## src/rtl/ssd_pkg.sv

```systemverilog
`default_nettype none
// ============================================================================
// Module      : ssd_pkg
// Description : Shared types, seven-segment patterns (active-low, bit0 = a,
//               bit6 = g) and a constant helper that turns a binary value into
//               packed BCD for terminal-count compares.
// Revision    : 1.0 - initial release
// ============================================================================
package ssd_pkg;

  typedef logic [3:0] bcd_digit_t;

  localparam logic [6:0] SEG_0     = 7'b1000000;
  localparam logic [6:0] SEG_1     = 7'b1111001;
  localparam logic [6:0] SEG_2     = 7'b0100100;
  localparam logic [6:0] SEG_3     = 7'b0110000;
  localparam logic [6:0] SEG_4     = 7'b0011001;
  localparam logic [6:0] SEG_5     = 7'b0010010;
  localparam logic [6:0] SEG_6     = 7'b0000010;
  localparam logic [6:0] SEG_7     = 7'b1111000;
  localparam logic [6:0] SEG_8     = 7'b0000000;
  localparam logic [6:0] SEG_9     = 7'b0010000;
  localparam logic [6:0] SEG_BLANK = 7'b1111111;

  // Converts a binary value (< 10^8) into eight packed BCD digits.
  function automatic logic [31:0] mod_to_bcd(input int value);
    int          v;
    logic [31:0] r;
    v = value;
    r = '0;
    for (int i = 0; i < 8; i++) begin
      r[4*i +: 4] = 4'(v % 10);
      v           = v / 10;
    end
    return r;
  endfunction

endpackage
`default_nettype wire

```

## src/rtl/ssd_decoder.sv

```systemverilog
`default_nettype none
// ============================================================================
// Module      : ssd_decoder
// Description : BCD digit plus blank flag to active-low seven-segment pattern.
//               Codes above 9 show blank.
// Revision    : 1.0 - initial release
// ============================================================================
module ssd_decoder
  import ssd_pkg::*;
(
  input  bcd_digit_t digit,
  input  logic       blank,
  output logic [6:0] seg
);

  // Pattern lookup; blank request overrides the digit value.
  always_comb begin
    seg = SEG_BLANK;
    if (!blank) begin
      case (digit)
        4'd0:    seg = SEG_0;
        4'd1:    seg = SEG_1;
        4'd2:    seg = SEG_2;
        4'd3:    seg = SEG_3;
        4'd4:    seg = SEG_4;
        4'd5:    seg = SEG_5;
        4'd6:    seg = SEG_6;
        4'd7:    seg = SEG_7;
        4'd8:    seg = SEG_8;
        4'd9:    seg = SEG_9;
        default: seg = SEG_BLANK;
      endcase
    end
  end

endmodule
`default_nettype wire

```

## src/rtl/ssd_scan_timer.sv

```systemverilog
`default_nettype none
// ============================================================================
// Module      : ssd_scan_timer
// Description : Parametrised multi-digit BCD up/down timer with run/stop,
//               clear, wrap pulse and a time-multiplexed seven-segment driver.
//               Optional macro SSD_LZB_EN enables leading-zero blanking of the
//               displayed digits (the bcd output is never affected).
// Revision    : 1.0 - initial release
// ============================================================================
module ssd_scan_timer
  import ssd_pkg::*;
#(
  parameter int CLK_HZ     = 100_000_000,
  parameter int TICK_DIV   = 100_000_000,
  parameter int SCAN_DIV   = 200_000,
  parameter int NUM_DIGITS = 2,
  parameter int MOD        = 60
) (
  input  logic                    clock,
  input  logic                    reset,
  input  logic                    run,
  input  logic                    clear,
  input  logic                    up_down,
  output logic [NUM_DIGITS-1:0]   A,
  output logic [6:0]              C,
  output logic [4*NUM_DIGITS-1:0] bcd,
  output logic                    wrap
);

  localparam int PRE_W = $clog2(TICK_DIV);
  localparam int SDV_W = $clog2(SCAN_DIV);
  localparam int IDX_W = (NUM_DIGITS > 1) ? $clog2(NUM_DIGITS) : 1;

  localparam logic [PRE_W-1:0]        PRE_LAST = PRE_W'(TICK_DIV - 1);
  localparam logic [SDV_W-1:0]        SDV_LAST = SDV_W'(SCAN_DIV - 1);
  localparam logic [IDX_W-1:0]        IDX_LAST = IDX_W'(NUM_DIGITS - 1);
  localparam logic [31:0]             MAX_ALL  = mod_to_bcd(MOD - 1);
  localparam logic [4*NUM_DIGITS-1:0] MAX_BCD  = MAX_ALL[4*NUM_DIGITS-1:0];

  // Reject parameter sets the counters cannot represent.
  if (CLK_HZ < 1 || TICK_DIV < 2 || SCAN_DIV < 2 || NUM_DIGITS < 1 ||
      NUM_DIGITS > 8 || MOD < 2 || MOD > 10 ** NUM_DIGITS) begin : g_param_check
    $error("ssd_scan_timer: illegal parameter combination");
  end

  logic [PRE_W-1:0]        pre_q,  pre_d;
  logic [SDV_W-1:0]        sdiv_q, sdiv_d;
  logic [IDX_W-1:0]        idx_q,  idx_d;
  logic [4*NUM_DIGITS-1:0] bcd_q,  bcd_d;
  logic                    wrap_q, wrap_d;
  logic [NUM_DIGITS-1:0]   a_q,    a_d;
  logic [6:0]              c_q,    c_d;

  logic                    tick;
  logic [4*NUM_DIGITS-1:0] cnt_up, cnt_dn;
  logic [NUM_DIGITS-1:0]   lzb;
  bcd_digit_t              digit_sel;
  logic                    blank_sel;
  logic [6:0]              seg_w;

  // Prescaler: advances only while running; clear forces it back to zero.
  always_comb begin
    tick  = run && !clear && (pre_q == PRE_LAST);
    pre_d = pre_q;
    if (clear) begin
      pre_d = '0;
    end else if (run) begin
      pre_d = (pre_q == PRE_LAST) ? '0 : pre_q + PRE_W'(1);
    end
  end

  // Per-digit ripple increment/decrement, then terminal wrap and clear priority.
  always_comb begin : p_count_next
    logic carry;
    logic borrow;
    carry  = 1'b1;
    borrow = 1'b1;
    cnt_up = bcd_q;
    cnt_dn = bcd_q;
    for (int i = 0; i < NUM_DIGITS; i++) begin
      if (carry) begin
        if (bcd_q[4*i +: 4] == 4'd9) begin
          cnt_up[4*i +: 4] = 4'd0;
        end else begin
          cnt_up[4*i +: 4] = bcd_q[4*i +: 4] + 4'd1;
          carry            = 1'b0;
        end
      end
      if (borrow) begin
        if (bcd_q[4*i +: 4] == 4'd0) begin
          cnt_dn[4*i +: 4] = 4'd9;
        end else begin
          cnt_dn[4*i +: 4] = bcd_q[4*i +: 4] - 4'd1;
          borrow           = 1'b0;
        end
      end
    end

    bcd_d  = bcd_q;
    wrap_d = 1'b0;
    if (clear) begin
      bcd_d = '0;
    end else if (tick) begin
      if (up_down) begin
        if (bcd_q == MAX_BCD) begin
          bcd_d  = '0;
          wrap_d = 1'b1;
        end else begin
          bcd_d = cnt_up;
        end
      end else begin
        if (bcd_q == '0) begin
          bcd_d  = MAX_BCD;
          wrap_d = 1'b1;
        end else begin
          bcd_d = cnt_dn;
        end
      end
    end
  end

  // Free-running scan divider stepping the digit index.
  always_comb begin
    sdiv_d = sdiv_q + SDV_W'(1);
    idx_d  = idx_q;
    if (sdiv_q == SDV_LAST) begin
      sdiv_d = '0;
      idx_d  = (idx_q == IDX_LAST) ? '0 : idx_q + IDX_W'(1);
    end
  end

`ifdef SSD_LZB_EN
  // A digit above position 0 blanks when it and every higher digit are zero.
  always_comb begin : p_lzb
    logic zero_above;
    zero_above = 1'b1;
    lzb        = '0;
    for (int i = NUM_DIGITS - 1; i > 0; i--) begin
      zero_above = zero_above && (bcd_q[4*i +: 4] == 4'd0);
      lzb[i]     = zero_above;
    end
  end
`else
  assign lzb = '0;
`endif

  // Digit mux and anode pattern for the currently scanned position.
  always_comb begin
    digit_sel = '0;
    blank_sel = 1'b0;
    a_d       = '1;
    for (int i = 0; i < NUM_DIGITS; i++) begin
      if (idx_q == IDX_W'(i)) begin
        digit_sel = bcd_q[4*i +: 4];
        blank_sel = lzb[i];
        a_d[i]    = 1'b0;
      end
    end
    c_d = seg_w;
  end

  ssd_decoder u_decoder (
    .digit (digit_sel),
    .blank (blank_sel),
    .seg   (seg_w)
  );

  // State and output registers; anode and segments share one edge.
  always_ff @(posedge clock) begin
    if (reset) begin
      pre_q  <= '0;
      sdiv_q <= '0;
      idx_q  <= '0;
      bcd_q  <= '0;
      wrap_q <= 1'b0;
      a_q    <= '1;
      c_q    <= SEG_BLANK;
    end else begin
      pre_q  <= pre_d;
      sdiv_q <= sdiv_d;
      idx_q  <= idx_d;
      bcd_q  <= bcd_d;
      wrap_q <= wrap_d;
      a_q    <= a_d;
      c_q    <= c_d;
    end
  end

  assign A    = a_q;
  assign C    = c_q;
  assign bcd  = bcd_q;
  assign wrap = wrap_q;

endmodule
`default_nettype wire

```

## config.mk

```make
export PLATFORM = asap7
export DESIGN_NAME = ssd_scan_timer
export DESIGN_NICKNAME = d
export VERILOG_FILES = /design/src/rtl/ssd_pkg.sv /design/src/rtl/ssd_decoder.sv /design/src/rtl/ssd_scan_timer.sv
export SDC_FILE = /design/constraint.sdc
export NUM_CORES = 1
export LEC_CHECK = 0
export BUFFER_PORTS_ARGS = -buffer_cell BUFx2_ASAP7_75t_R
export CAP_MARGIN = 5
export CORE_MARGIN = 1
export CORE_UTILIZATION = 61
export CORNER = BC
export DETAILED_ROUTE_END_ITERATION = 10
export GPL_ROUTABILITY_DRIVEN = 0
export PLACE_DENSITY = 0.93
export SLEW_MARGIN = 20
export SYNTH_ARGS = -nofsm -noshare
export SYNTH_HDL_FRONTEND = slang
export SYNTH_SLANG_ARGS = --single-unit
```

## constraint.sdc

```tcl
# times in ps, capacitances in fF
create_clock -name clock -period 246 [get_ports clock]
set_input_delay 49.2 -clock clock [delete_from_list [all_inputs] [get_ports clock]]
set_output_delay 49.2 -clock clock [all_outputs]
set_load 2 [all_outputs]
```

==> impl_metrics.py, run 1 <==
metrics = {
    "outcome": {
        "outcome": "finished clean",
    },
    "setup_path": {
        "critPathBufInv": 0,
        "cp_top_family": "simple AND/OR/NAND/NOR gates",
        "crit_required_ps": 289,
        "endpoint_kind": "register",
        "critPathKind": "register to register",
        "cp.arrival_ps": 265,
        "slowest_stage": "OR5x2",
        "cp_max_fo": 7,
        "cp-start-kind": "register",
        "crit_chain": "OR5x1, OR5x2, OR5x1, XOR2x2, AND2x4",
        "crit_path_max_incr_delay_ps": 48,
        "crit_top_cell": "OR5x1",
    },
    "clock_network": {
        "cts_resized": 0,
        "cts-root-buf": "BUFx2",
        "ctsHoldBuffers": 0,
        "htree_levels": 3,
        "cts_setup_buffers": 0,
        "cts_max_path_buffers": 2,
        "cts_tree": "built",
        "clock_sinks": 64,
        "insertion_delay_ps": 47,
        "cts_buffers": 9,
        "clk_pin_slew_ps": 28,
    },
    "floorplanning": {
        "core_area_sq_um": 81.79,
        "rows": 33,
        "dieArea_sq_um": 125.9,
        "dieWidth_um": 11.22,
        "fp.dieH_um": 11.22,
        "pin_count": 23,
        "initial_core_util_pct": 63.40,
    },
    "drt": {
        "vias": 3833,
        "top_layer_used": "M5",
        "dr_wl_m4_um": 84,
        "drcViolationCount": 0,
        "dr.pass1.iters": 4,
        "wl_per_cell_um": 1.759,
        "m3_length_um": 464,
        "drt-total-wl_um": 890,
        "drt_iter0_markers": 131,
        "wl_m2_um": 317,
        "antenna_left": 0,
        "vias_per_cell": 7.575,
    },
    "sta": {
        "setup-tns-final_ps": 0,
        "setup_viol": 0,
        "skew_ps": 4.174,
        "final-hold-violation-count": 0,
        "post-route-period-util_pct": 90.51,
        "layout_setup_ws_ps": 23.34,
        "max_freq_ghz": 4.491,
        "fin_crit_ps": 222.7,
        "worstMarginPinSlew_ps": 87.06,
        "drv_slew": 0,
        "max_slew_margin_pct": 72.79,
        "grt_setup_unrepaired": "no",
    },
    "synth": {
        "ys_warn_count": 1,
        "ys_types": 34,
        "synthArstFlopShare_pct": 0,
        "synth.area.top_cells": "DFFHQNx1, AND3x1, NAND2x1, OR3x1, AND2x2",
        "yosys.area.top_type": "DFFHQNx1",
        "synth-seq-area-share_pct": 35.99,
        "syn_inst": 414,
        "synthFlopType": "DFFHQNx1",
        "synth.cell_area_sq_um": 51.86,
        "syn-num-nets": 419,
        "ys_ff_latch": 64,
        "synth_top_cell_area_share_pct": 35.99,
        "syn_avg_cell_area_sq_um": 0.1253,
    },
    "power": {
        "ir_drop_mv": 4.637,
        "p_leak_nw": 36.36,
        "pwr-share-seq_pct": 53.0,
        "switchingPower_uw": 185.5,
        "power_density_nw_per_um2": 13200,
        "clkPwrFrac_pct": 42.3,
        "intPower_uw": 559.7,
        "swShare_pct": 24.89,
        "combPwrFrac_pct": 4.7,
    },
    "layout": {
        "stdcell_area_sq_um": 56.44,
        "final_cell_mix": "DFFHQNx1, INVx1, AND3x1",
        "diodes": 0,
        "area_delta_synth_final_pct": 8.828,
        "mostFrequentLayoutCell": "DFFHQNx1",
        "drive_gt1_share_pct": 30.68,
        "nNetsFinal": 440,
    },
    "placed_design": {
        "place_ws_ps": 20.37,
        "port_buffers": 22,
        "dpl.hpwl_um": 649,
        "place_area_sq_um": 54.62,
    },
    "grt": {
        "overflow": 0,
        "grt_max_degree": 18,
        "grtUsageTotal_pct": 8.842,
        "grt_pass1_vias": 3426,
        "grt_pass1_wl_um": 1471,
    },
    "min_path": {
        "hp-class": "input pin to register",
    },
    "job": {
        "max_cap_violations": 0,
    },
}
-- worst register-to-register path: cells and delay by family, from the launching register on --
family        cells  stage delay, ps
xor+xnor          1              29
simple gates      4             142
flops             1              48
-- path summary, 6_finish.rpt --
path / from / to / slack (ps) / depth (start not counted)
max: sdiv_q[2]$_SDFF_PP0_ / sdiv_q[15]$_SDFF_PP0_ / 23 / 5
min: run / pre_q[0]$_SDFFE_PP0P_ / 16 / 2
max reg2reg: sdiv_q[2]$_SDFF_PP0_ / sdiv_q[15]$_SDFF_PP0_ / 23 / 5
min reg2reg: pre_q[2]$_SDFFE_PP0P_ / pre_q[2]$_SDFFE_PP0P_ / 46 / 2
-- power by group through the flow --
stage	clock network, mW	logic (mW)	registers, mW
after global placement	0	0.0348	0.410
final	0.315	0.0352	0.395
after floorplan	0	0.0280	0.410
after detailed placement	0	0.0351	0.410
after CTS	0.315	0.0352	0.395
after global routing	0.327	0.0368	0.395
-- cells in the mapped netlist, types with 9 or more instances --
library cell  instances
NAND2x1              33
OAI21x1              12
OR3x1                29
INVx1                40
OA21x2                9
XOR2x2                9
AND2x2               26
OR2x2                19
OR4x1                22
AND4x1               11
AND3x1               36
OR5x1                14
DFFHQNx1             64
BUFx2                19
AO21x1               16
-- stage by stage --
step           hold WS [ps]  total power [mW]  utilization (%)  instances
4_1_cts               15.01            0.7449            69.00        506
3_3_place_gp          44.76            0.4449            66.77        490
6_report              16.23            0.7452            69.00        506
2_1_floorplan         43.22            0.4383                -        414
5_1_grt               13.41            0.7591            69.00        506
3_5_place_dp          44.73            0.4455            66.77        490
-- routing by layer --
layer  vias to the layer above  track usage, %
M7                           -               0
M6                           0               0
M5                           0           3.016
M4                          28           2.227
M3                         225           18.37
M2                        2072           19.32
M1                        1508               -
-- state kept, by name, summed over array words and instances (netlist names) --
register,cells
wrap,1
A,2
sdiv_q,18
C,7
idx_q,1
bcd,8
pre_q,27
-- final cells by class --
type                       count  area, sq um
multi-input combinational    290        29.98
clock inverter                 4       0.3791
fill                         382        25.35
tap                           66        1.925
inverter                      40        1.750
timing repair buffer          30        2.304
sequential                    64        18.66
clock buffer                  12        1.443
-- cell families (layout without fill, tap and decap cells) --
| kind of cell | Yosys count | in the layout | share of synthesized area (%) |
|---|---|---|---|
| xor gates and xnor gates | 17 | 17 | 5.257 |
| buffers and inverters | 60 | 86 | 6.213 |
| and+or+nand+nor | 214 | 214 | 39.25 |
| DFF | 64 | 64 | 35.99 |
| AOI/OAI and AO/OA | 59 | 59 | 13.30 |
Power figures use the tool's default switching activity.
==> run 2: changes to the inputs <==
Settings changed: ABC_AREA from default to 1, CORE_UTILIZATION 61 to 62, PLACE_DENSITY 0.93 to 0.94.
==> run 2 against run 1 <==
  * Global-route usage up 0.42 points
  * Hold slack better by 6.1 ps
  * Sequential power about the same
  * Die area up 10%
  * Flip-flop and latch count unchanged
  * Clock-buffer cell count up 2
  * Design area up 14%
  * Final cell count up 19%
==> impl_metrics.py, run 2 <==
metrics = {
    "min_path": {
        "holdPathStages": 3,
        "hold_end": "A[1]$_SDFF_PP1_",
        "holdCritStartpoint": "reset",
        "hp-class": "input pin to register",
    },
    "setup_path": {
        "critPathKind": "register to register",
        "rr_worst_depth": 8,
        "timing.rr.start": "pre_q[0]$_SDFFE_PP0P_",
        "crit_top_cell": "NOR2x2",
        "crit_path_max_incr_delay_ps": 50,
        "worstReg2RegEnd": "pre_q[23]$_SDFFE_PP0P_",
        "endpoint_kind": "register",
        "crit_chain": "NOR2x2, NAND2x2, NOR2x2, NAND2x2, NOR2x2, AOI21x1, INVx4, NOR3x2",
        "ff2ff_setup_slack_ps": 22,
        "cp.arrival_ps": 261,
        "crit_required_ps": 283,
        "cp_max_fo": 9,
        "slowest_stage": "DFFHQNx1",
        "cp-start-kind": "register",
    },
    "synth": {
        "ys_top_cells_by_count": "NOR2x1, INVx1, DFFHQNx1",
        "synth_most_common_cell": "NOR2x1",
        "yosys.area.top_type": "DFFHQNx1",
        "synth.area.top_cells": "DFFHQNx1, NOR2x1, NAND2x1, AND3x1, AND2x2",
        "synth.cell_area_sq_um": 59.12,
        "ys_types": 28,
        "synth-seq-area-share_pct": 31.57,
        "syn_avg_cell_area_sq_um": 0.1180,
        "synth_top_cell_area_share_pct": 31.57,
        "synthFlopType": "DFFHQNx1",
        "ys_ff_latch": 64,
        "syn-num-nets": 506,
        "ys_warn_count": 1,
        "syn_inst": 501,
        "synthArstFlopShare_pct": 0,
    },
    "drt": {
        "wl_per_cell_um": 1.634,
        "drt_iter0_markers": 67,
        "vias": 3974,
        "antenna_left": 0,
        "m3_length_um": 509,
        "wl_m2_um": 376,
        "dr.pass1.iters": 4,
        "dr_wl_m4_um": 73,
        "drt-total-wl_um": 982,
        "vias_per_cell": 6.612,
        "drcViolationCount": 0,
    },
    "layout": {
        "multi_input_area_sq_um": 36.14,
        "mostFrequentLayoutCell": "NOR2x1",
        "top_register": "pre_q",
        "final_cell_mix": "NOR2x1, INVx1, DFFHQNx1",
        "nNetsFinal": 531,
        "diodes": 0,
        "seq_area_sq_um": 18.66,
        "drive_gt1_share_pct": 23.54,
        "fill_cells": 430,
        "final_core_util_pct": 69.84,
        "area_delta_synth_final_pct": 8.508,
        "largest_register_ffs": 27,
    },
    "floorplanning": {
        "fp.dieH_um": 11.77,
        "core_area_sq_um": 91.85,
        "dieWidth_um": 11.77,
        "rows": 35,
        "pin_count": 23,
        "initial_core_util_pct": 64.37,
        "dieArea_sq_um": 138.4,
    },
    "sta": {
        "worstMarginPinSlew_ps": 83.83,
        "fin_crit_ps": 224.2,
        "drv_slew": 0,
        "post-route-period-util_pct": 91.12,
        "max_freq_ghz": 4.461,
        "skew_ps": 4.372,
        "setup-tns-final_ps": 0,
        "max_slew_margin_pct": 73.80,
        "layout_setup_ws_ps": 21.84,
        "setup_viol": 0,
        "hold_ws_ps": 22.30,
        "grt_setup_unrepaired": "no",
        "final-hold-violation-count": 0,
    },
    "power": {
        "p_leak_nw": 38.40,
        "clkPwrFrac_pct": 43.1,
        "swShare_pct": 23.83,
        "combPwrFrac_pct": 5.4,
        "p_total_uw": 765.7,
        "intPower_uw": 583.2,
        "pwr-share-seq_pct": 51.5,
        "power_density_nw_per_um2": 11940,
        "switchingPower_uw": 182.4,
        "ir_drop_mv": 5.224,
    },
    "outcome": {
        "outcome": "finished clean",
    },
    "clock_network": {
        "ctsHoldBuffers": 0,
        "clock_sinks": 64,
        "cts_tree": "built",
        "cts-root-buf": "BUFx2",
        "insertion_delay_ps": 47,
        "cts_setup_buffers": 0,
        "cts_resized": 0,
        "cts_buffers": 9,
        "htree_levels": 3,
        "clk_pin_slew_ps": 26,
        "cts_max_path_buffers": 2,
    },
    "placed_design": {
        "place_ws_ps": 22.92,
        "dpl.hpwl_um": 758.1,
        "port_buffers": 22,
    },
    "grt": {
        "overflow": 0,
        "grtUsageTotal_pct": 9.259,
        "grt_pass1_wl_um": 1674,
        "grt_pass1_vias": 3743,
        "grt_max_degree": 14,
    },
    "job": {
        "max_cap_violations": 0,
    },
}
==> run 2: cell count changes in the layout (fill, tap and decap cells not counted), sizes merged, moves of 15 or more <==
cell,change
NOR2,+75
NAND2,+31
INV,+30
OR3,-30
AOI21,+20
OR2,-19
OR4,-15
OR5,-15
==> run 2: worst max path at each step <==
| stage | start | to | slack (ps) | depth (start not counted) |
|---|---|---|---|---|
| final | pre_q[0]$_SDFFE_PP0P_ | pre_q[23]$_SDFFE_PP0P_ | 22 | 8 |
| after global routing | pre_q[0]$_SDFFE_PP0P_ | pre_q[23]$_SDFFE_PP0P_ | 14 | 8 |
| after CTS | pre_q[0]$_SDFFE_PP0P_ | pre_q[23]$_SDFFE_PP0P_ | 22 | 8 |
| after detailed placement | pre_q[0]$_SDFFE_PP0P_ | pre_q[23]$_SDFFE_PP0P_ | 23 | 8 |
| after global placement | pre_q[0]$_SDFFE_PP0P_ | pre_q[23]$_SDFFE_PP0P_ | 27 | 8 |
| after floorplan | pre_q[4]$_SDFFE_PP0P_ | pre_q[23]$_SDFFE_PP0P_ | 40 | 8 |
==> run 2: layout make-up <==
type,count,area share [%]
clock buffers,14,2.727
clock inverters,2,0.2727
inverters,72,5.068
multi-input cells,351,56.34
flip-flops and latches,64,29.09
well taps,70,3.182
repair buffers,28,3.318
==> run 2: metrics by stage <==
step,instance area [sq um],instances
floorplan,59.12,501
global placement,62.23,585
detailed placement,62.23,585
CTS,64.15,601
global route,64.15,601
finish,64.15,601
==> run 2: kinds of logic (layout without fill, tap and decap cells) <==
family | Yosys count | after routing | share of synthesized area [%]
buffers and inverters | 86 | 116 | 7.300
and+or+nand+nor | 260 | 260 | 42.84
AOI/OAI and AO/OA | 78 | 78 | 14.77
DFF | 64 | 64 | 31.57
xor gates and xnor gates | 13 | 13 | 3.527
==> run 2: critical path: cells and delay by family, from the launching register on <==
family	cells	cell delay (ps)
compound gates	1	42
buf+inv	1	24
flops	1	50
simple gates	6	94
==> run 2: power by group through the flow <==
stage                     clock (mW)  combinational (mW)  sequential (mW)
after floorplan                    0              0.0335            0.410
after global placement             0              0.0409            0.410
after detailed placement           0              0.0414            0.410
after CTS                      0.331              0.0416            0.394
after global routing           0.344              0.0435            0.395
final                          0.330              0.0415            0.394
==> run 2: routing by layer <==
layer | GRT usage, % | vias to the layer above | part of all wire [%]
M4 | 2.514 | 29 | 7.4
M1 | - | 1641 | -
M3 | 19.53 | 174 | 52
M7 | 0 | - | 0
M2 | 20.22 | 2130 | 38
M5 | 2.632 | 0 | 2.3
M6 | 0 | 0 | 0
==> run 3: changes to the inputs <==
Settings changed: CORE_UTILIZATION 62 to 61, PLACE_DENSITY 0.94 to 0.92, SYNTH_HIERARCHICAL from default to 1, SYNTH_MINIMUM_KEEP_SIZE from default to 0.
==> run 3 against run 2 <==
  * Synthesized cell count is 3.8% lower
  * Largest power group unchanged
  * Combinational power is 1% higher
  * Clock-buffer cell count is 1 lower
  * Core utilization is 1.5 points lower
  * Non-clock buffer count shrank 4
  * Area after synthesis shrank 2.5%
  * Sequential power about the same
  * Die area decreased by 0.76%
  * Routed wire length shrank 9.5%
  * First-iteration DRC count rose by 70%
  * Register-to-register slack gained 12 ps
  * Design area shrank 2.7%
==> impl_metrics.py, run 3 <==
metrics = {
    "sta": {
        "fin_crit_ps": 212.4,
        "grt_setup_unrepaired": "no",
        "setup_viol": 0,
        "drv_slew": 0,
        "skew_ps": 4.479,
        "max_slew_margin_pct": 74.79,
        "worstMarginPinSlew_ps": 80.67,
        "post-route-period-util_pct": 86.33,
        "max_freq_ghz": 4.709,
        "final-hold-violation-count": 0,
        "setup-tns-final_ps": 0,
    },
    "setup_path": {
        "endpoint_kind": "register",
        "ff2ff_setup_slack_ps": 34,
        "critPathLaunch": "pre_q[4]$_SDFFE_PP0P_",
        "crit_required_ps": 283,
        "cp-start-kind": "register",
        "timing.rr.start": "pre_q[4]$_SDFFE_PP0P_",
        "cp_max_fo": 8,
        "cp.arrival_ps": 249,
        "critPathKind": "register to register",
    },
    "layout": {
        "mostFrequentLayoutCell": "INVx1",
        "largest_register_ffs": 27,
        "nNetsFinal": 511,
        "final_cell_mix": "INVx1, NOR2x1, DFFHQNx1",
        "drive_gt1_share_pct": 22.90,
        "area_delta_synth_final_pct": 8.272,
        "final_core_util_pct": 68.32,
        "fill_cells": 430,
        "stdcell_count": 581,
        "diodes": 0,
        "top_register": "pre_q",
    },
    "clock_network": {
        "cts_max_path_buffers": 2,
        "clk_pin_slew_ps": 27,
        "cts_resized": 0,
        "clock_sinks": 64,
        "cts_setup_buffers": 0,
        "htree_levels": 3,
        "cts-root-buf": "BUFx2",
        "insertion_delay_ps": 47,
        "cts_buffers": 9,
        "cts_tree": "built",
        "ctsHoldBuffers": 0,
    },
    "floorplanning": {
        "initial_core_util_pct": 63.10,
        "dieArea_sq_um": 137.4,
        "fp.dieH_um": 11.72,
        "pin_count": 23,
        "core_area_sq_um": 91.34,
        "rows": 35,
        "dieWidth_um": 11.72,
    },
    "synth": {
        "synthFlopType": "DFFHQNx1",
        "yosys.area_share.adder_pct": 0,
        "synth-seq-area-share_pct": 32.38,
        "synth_xor_area_share_pct": 2.783,
        "synth-compound-area-share_pct": 15.96,
        "syn_avg_cell_area_sq_um": 0.1196,
        "ys_types": 34,
        "synth.cell_area_sq_um": 57.64,
        "synth_top_cell_area_share_pct": 32.38,
        "yosys.area.top_type": "DFFHQNx1",
        "synth_simple_gate_area_share_pct": 40.55,
        "ys_top_cells_by_count": "INVx1, NOR2x1, DFFHQNx1",
        "ys_ff_latch": 64,
        "synth_most_common_cell": "INVx1",
        "syn_inst": 482,
        "synthArstFlopShare_pct": 0,
        "synth.area.top_cells": "DFFHQNx1, NOR2x1, NAND2x1, OAI21x1, INVx1",
        "synth_comb_area_leader": "simple AND/OR/NAND/NOR gates",
        "ys_warn_count": 33,
    },
    "drt": {
        "drt_iter0_markers": 114,
        "drt-total-wl_um": 889,
        "dr.pass1.iters": 3,
        "vias": 3832,
        "vias_per_cell": 6.596,
        "drcViolationCount": 0,
        "wl_per_cell_um": 1.530,
        "antenna_left": 0,
    },
    "grt": {
        "grt_pass1_vias": 3609,
        "grt_pass1_wl_um": 1523,
        "grtUsageTotal_pct": 8.393,
        "overflow": 0,
        "grt_max_degree": 21,
    },
    "power": {
        "switchingPower_uw": 192.1,
        "pwr-share-seq_pct": 50.8,
        "p_leak_nw": 37.64,
        "swShare_pct": 24.69,
        "combPwrFrac_pct": 5.4,
        "power_density_nw_per_um2": 12470,
        "clkPwrFrac_pct": 43.8,
        "ir_drop_mv": 4.522,
        "intPower_uw": 585.8,
    },
    "placed_design": {
        "dp.cells": 565,
        "port_buffers": 22,
        "dpl.hpwl_um": 695.6,
    },
    "job": {
        "max_cap_violations": 0,
    },
    "min_path": {
        "holdCritStartpoint": "run",
        "hp-class": "input pin to register",
    },
    "outcome": {
        "outcome": "finished clean",
    },
}
## run 3: cell types whose count changed after synthesis, sizes merged, moves of 3 or more
cell / before / now
NAND3: 13 / 9
XNOR2: 4 / 1
AOI211: 3 / 0
INV: 72 / 80
OR2: 2 / 14
OA21: 12 / 7
NOR2: 83 / 71
AND2: 36 / 17
OAI21: 26 / 31
## run 3: worst paths after layout
kind	endpoint	cells after the start
setup reg to reg	pre_q[22]$_SDFFE_PP0P_	8
hold / removal	pre_q[12]$_SDFFE_PP0P_	3
setup / recovery	pre_q[22]$_SDFFE_PP0P_	8
hold reg to reg	pre_q[17]$_SDFFE_PP0P_	1
## run 3: cell type report
| type | count | area (sq um) | area share, % |
|---|---|---|---|
| tie | 2 | 0.08748 | 0.1402 |
| inverter | 80 | 3.660 | 5.864 |
| timing repair buffer | 24 | 1.779 | 2.850 |
| clock buffer | 13 | 1.677 | 2.687 |
| clock inverter | 3 | 0.3208 | 0.5140 |
| multi-input combinational | 325 | 34.18 | 54.77 |
| sequential | 64 | 18.66 | 29.91 |
| tap | 70 | 2.041 | 3.271 |
## run 3: power groups by stage
| stage | clock network [mW] | logic [mW] | registers, mW |
|---|---|---|---|
| detailed placement | 0 | 0.0419 | 0.411 |
| global route | 0.355 | 0.0442 | 0.396 |
| floorplan | 0 | 0.0360 | 0.411 |
| global placement | 0 | 0.0412 | 0.411 |
| CTS | 0.344 | 0.0421 | 0.395 |
| finish | 0.341 | 0.0419 | 0.395 |
## run 3: per-layer routing
metal	wire, um	vias up	GRT usage, %
M1	-	1576	-
M2	337	2053	18.24
M3	456	181	17.80
M4	80	22	2.587
M5	15	0	2.009
M6	0	0	0
M7	0	-	0
## run 3: cell families after synthesis
| kind of cell | after synthesis |
|---|---|
| compound gates | 81 |
| xor+xnor | 10 |
| buf+inv | 92 |
| flops | 64 |
| other cells | 1 |
| simple gates | 234 |
## run 3: per-stage QoR
step	hold WS (ps)	power [mW]	instance area (sq um)	setup slack (ps)
final	26.24	0.7779	62.40	33.62
after global routing	24.39	0.7944	62.40	27.73
after CTS	25.50	0.7811	62.40	34.92
after detailed placement	41.58	0.4529	60.40	26.39
after global placement	40.88	0.4521	60.40	29.86
after floorplan	39.48	0.4468	57.68	43.07
## run 3: critical path: stages, from the launching register on
cell and delay [ps]:
DFFHQNx1 52, NOR2x2 18, NAND2x1 19, NOR2x2 18, NAND2x2 16, OAI21x1 32
INVx4 21, OAI21x1 13, AOI21x1 10
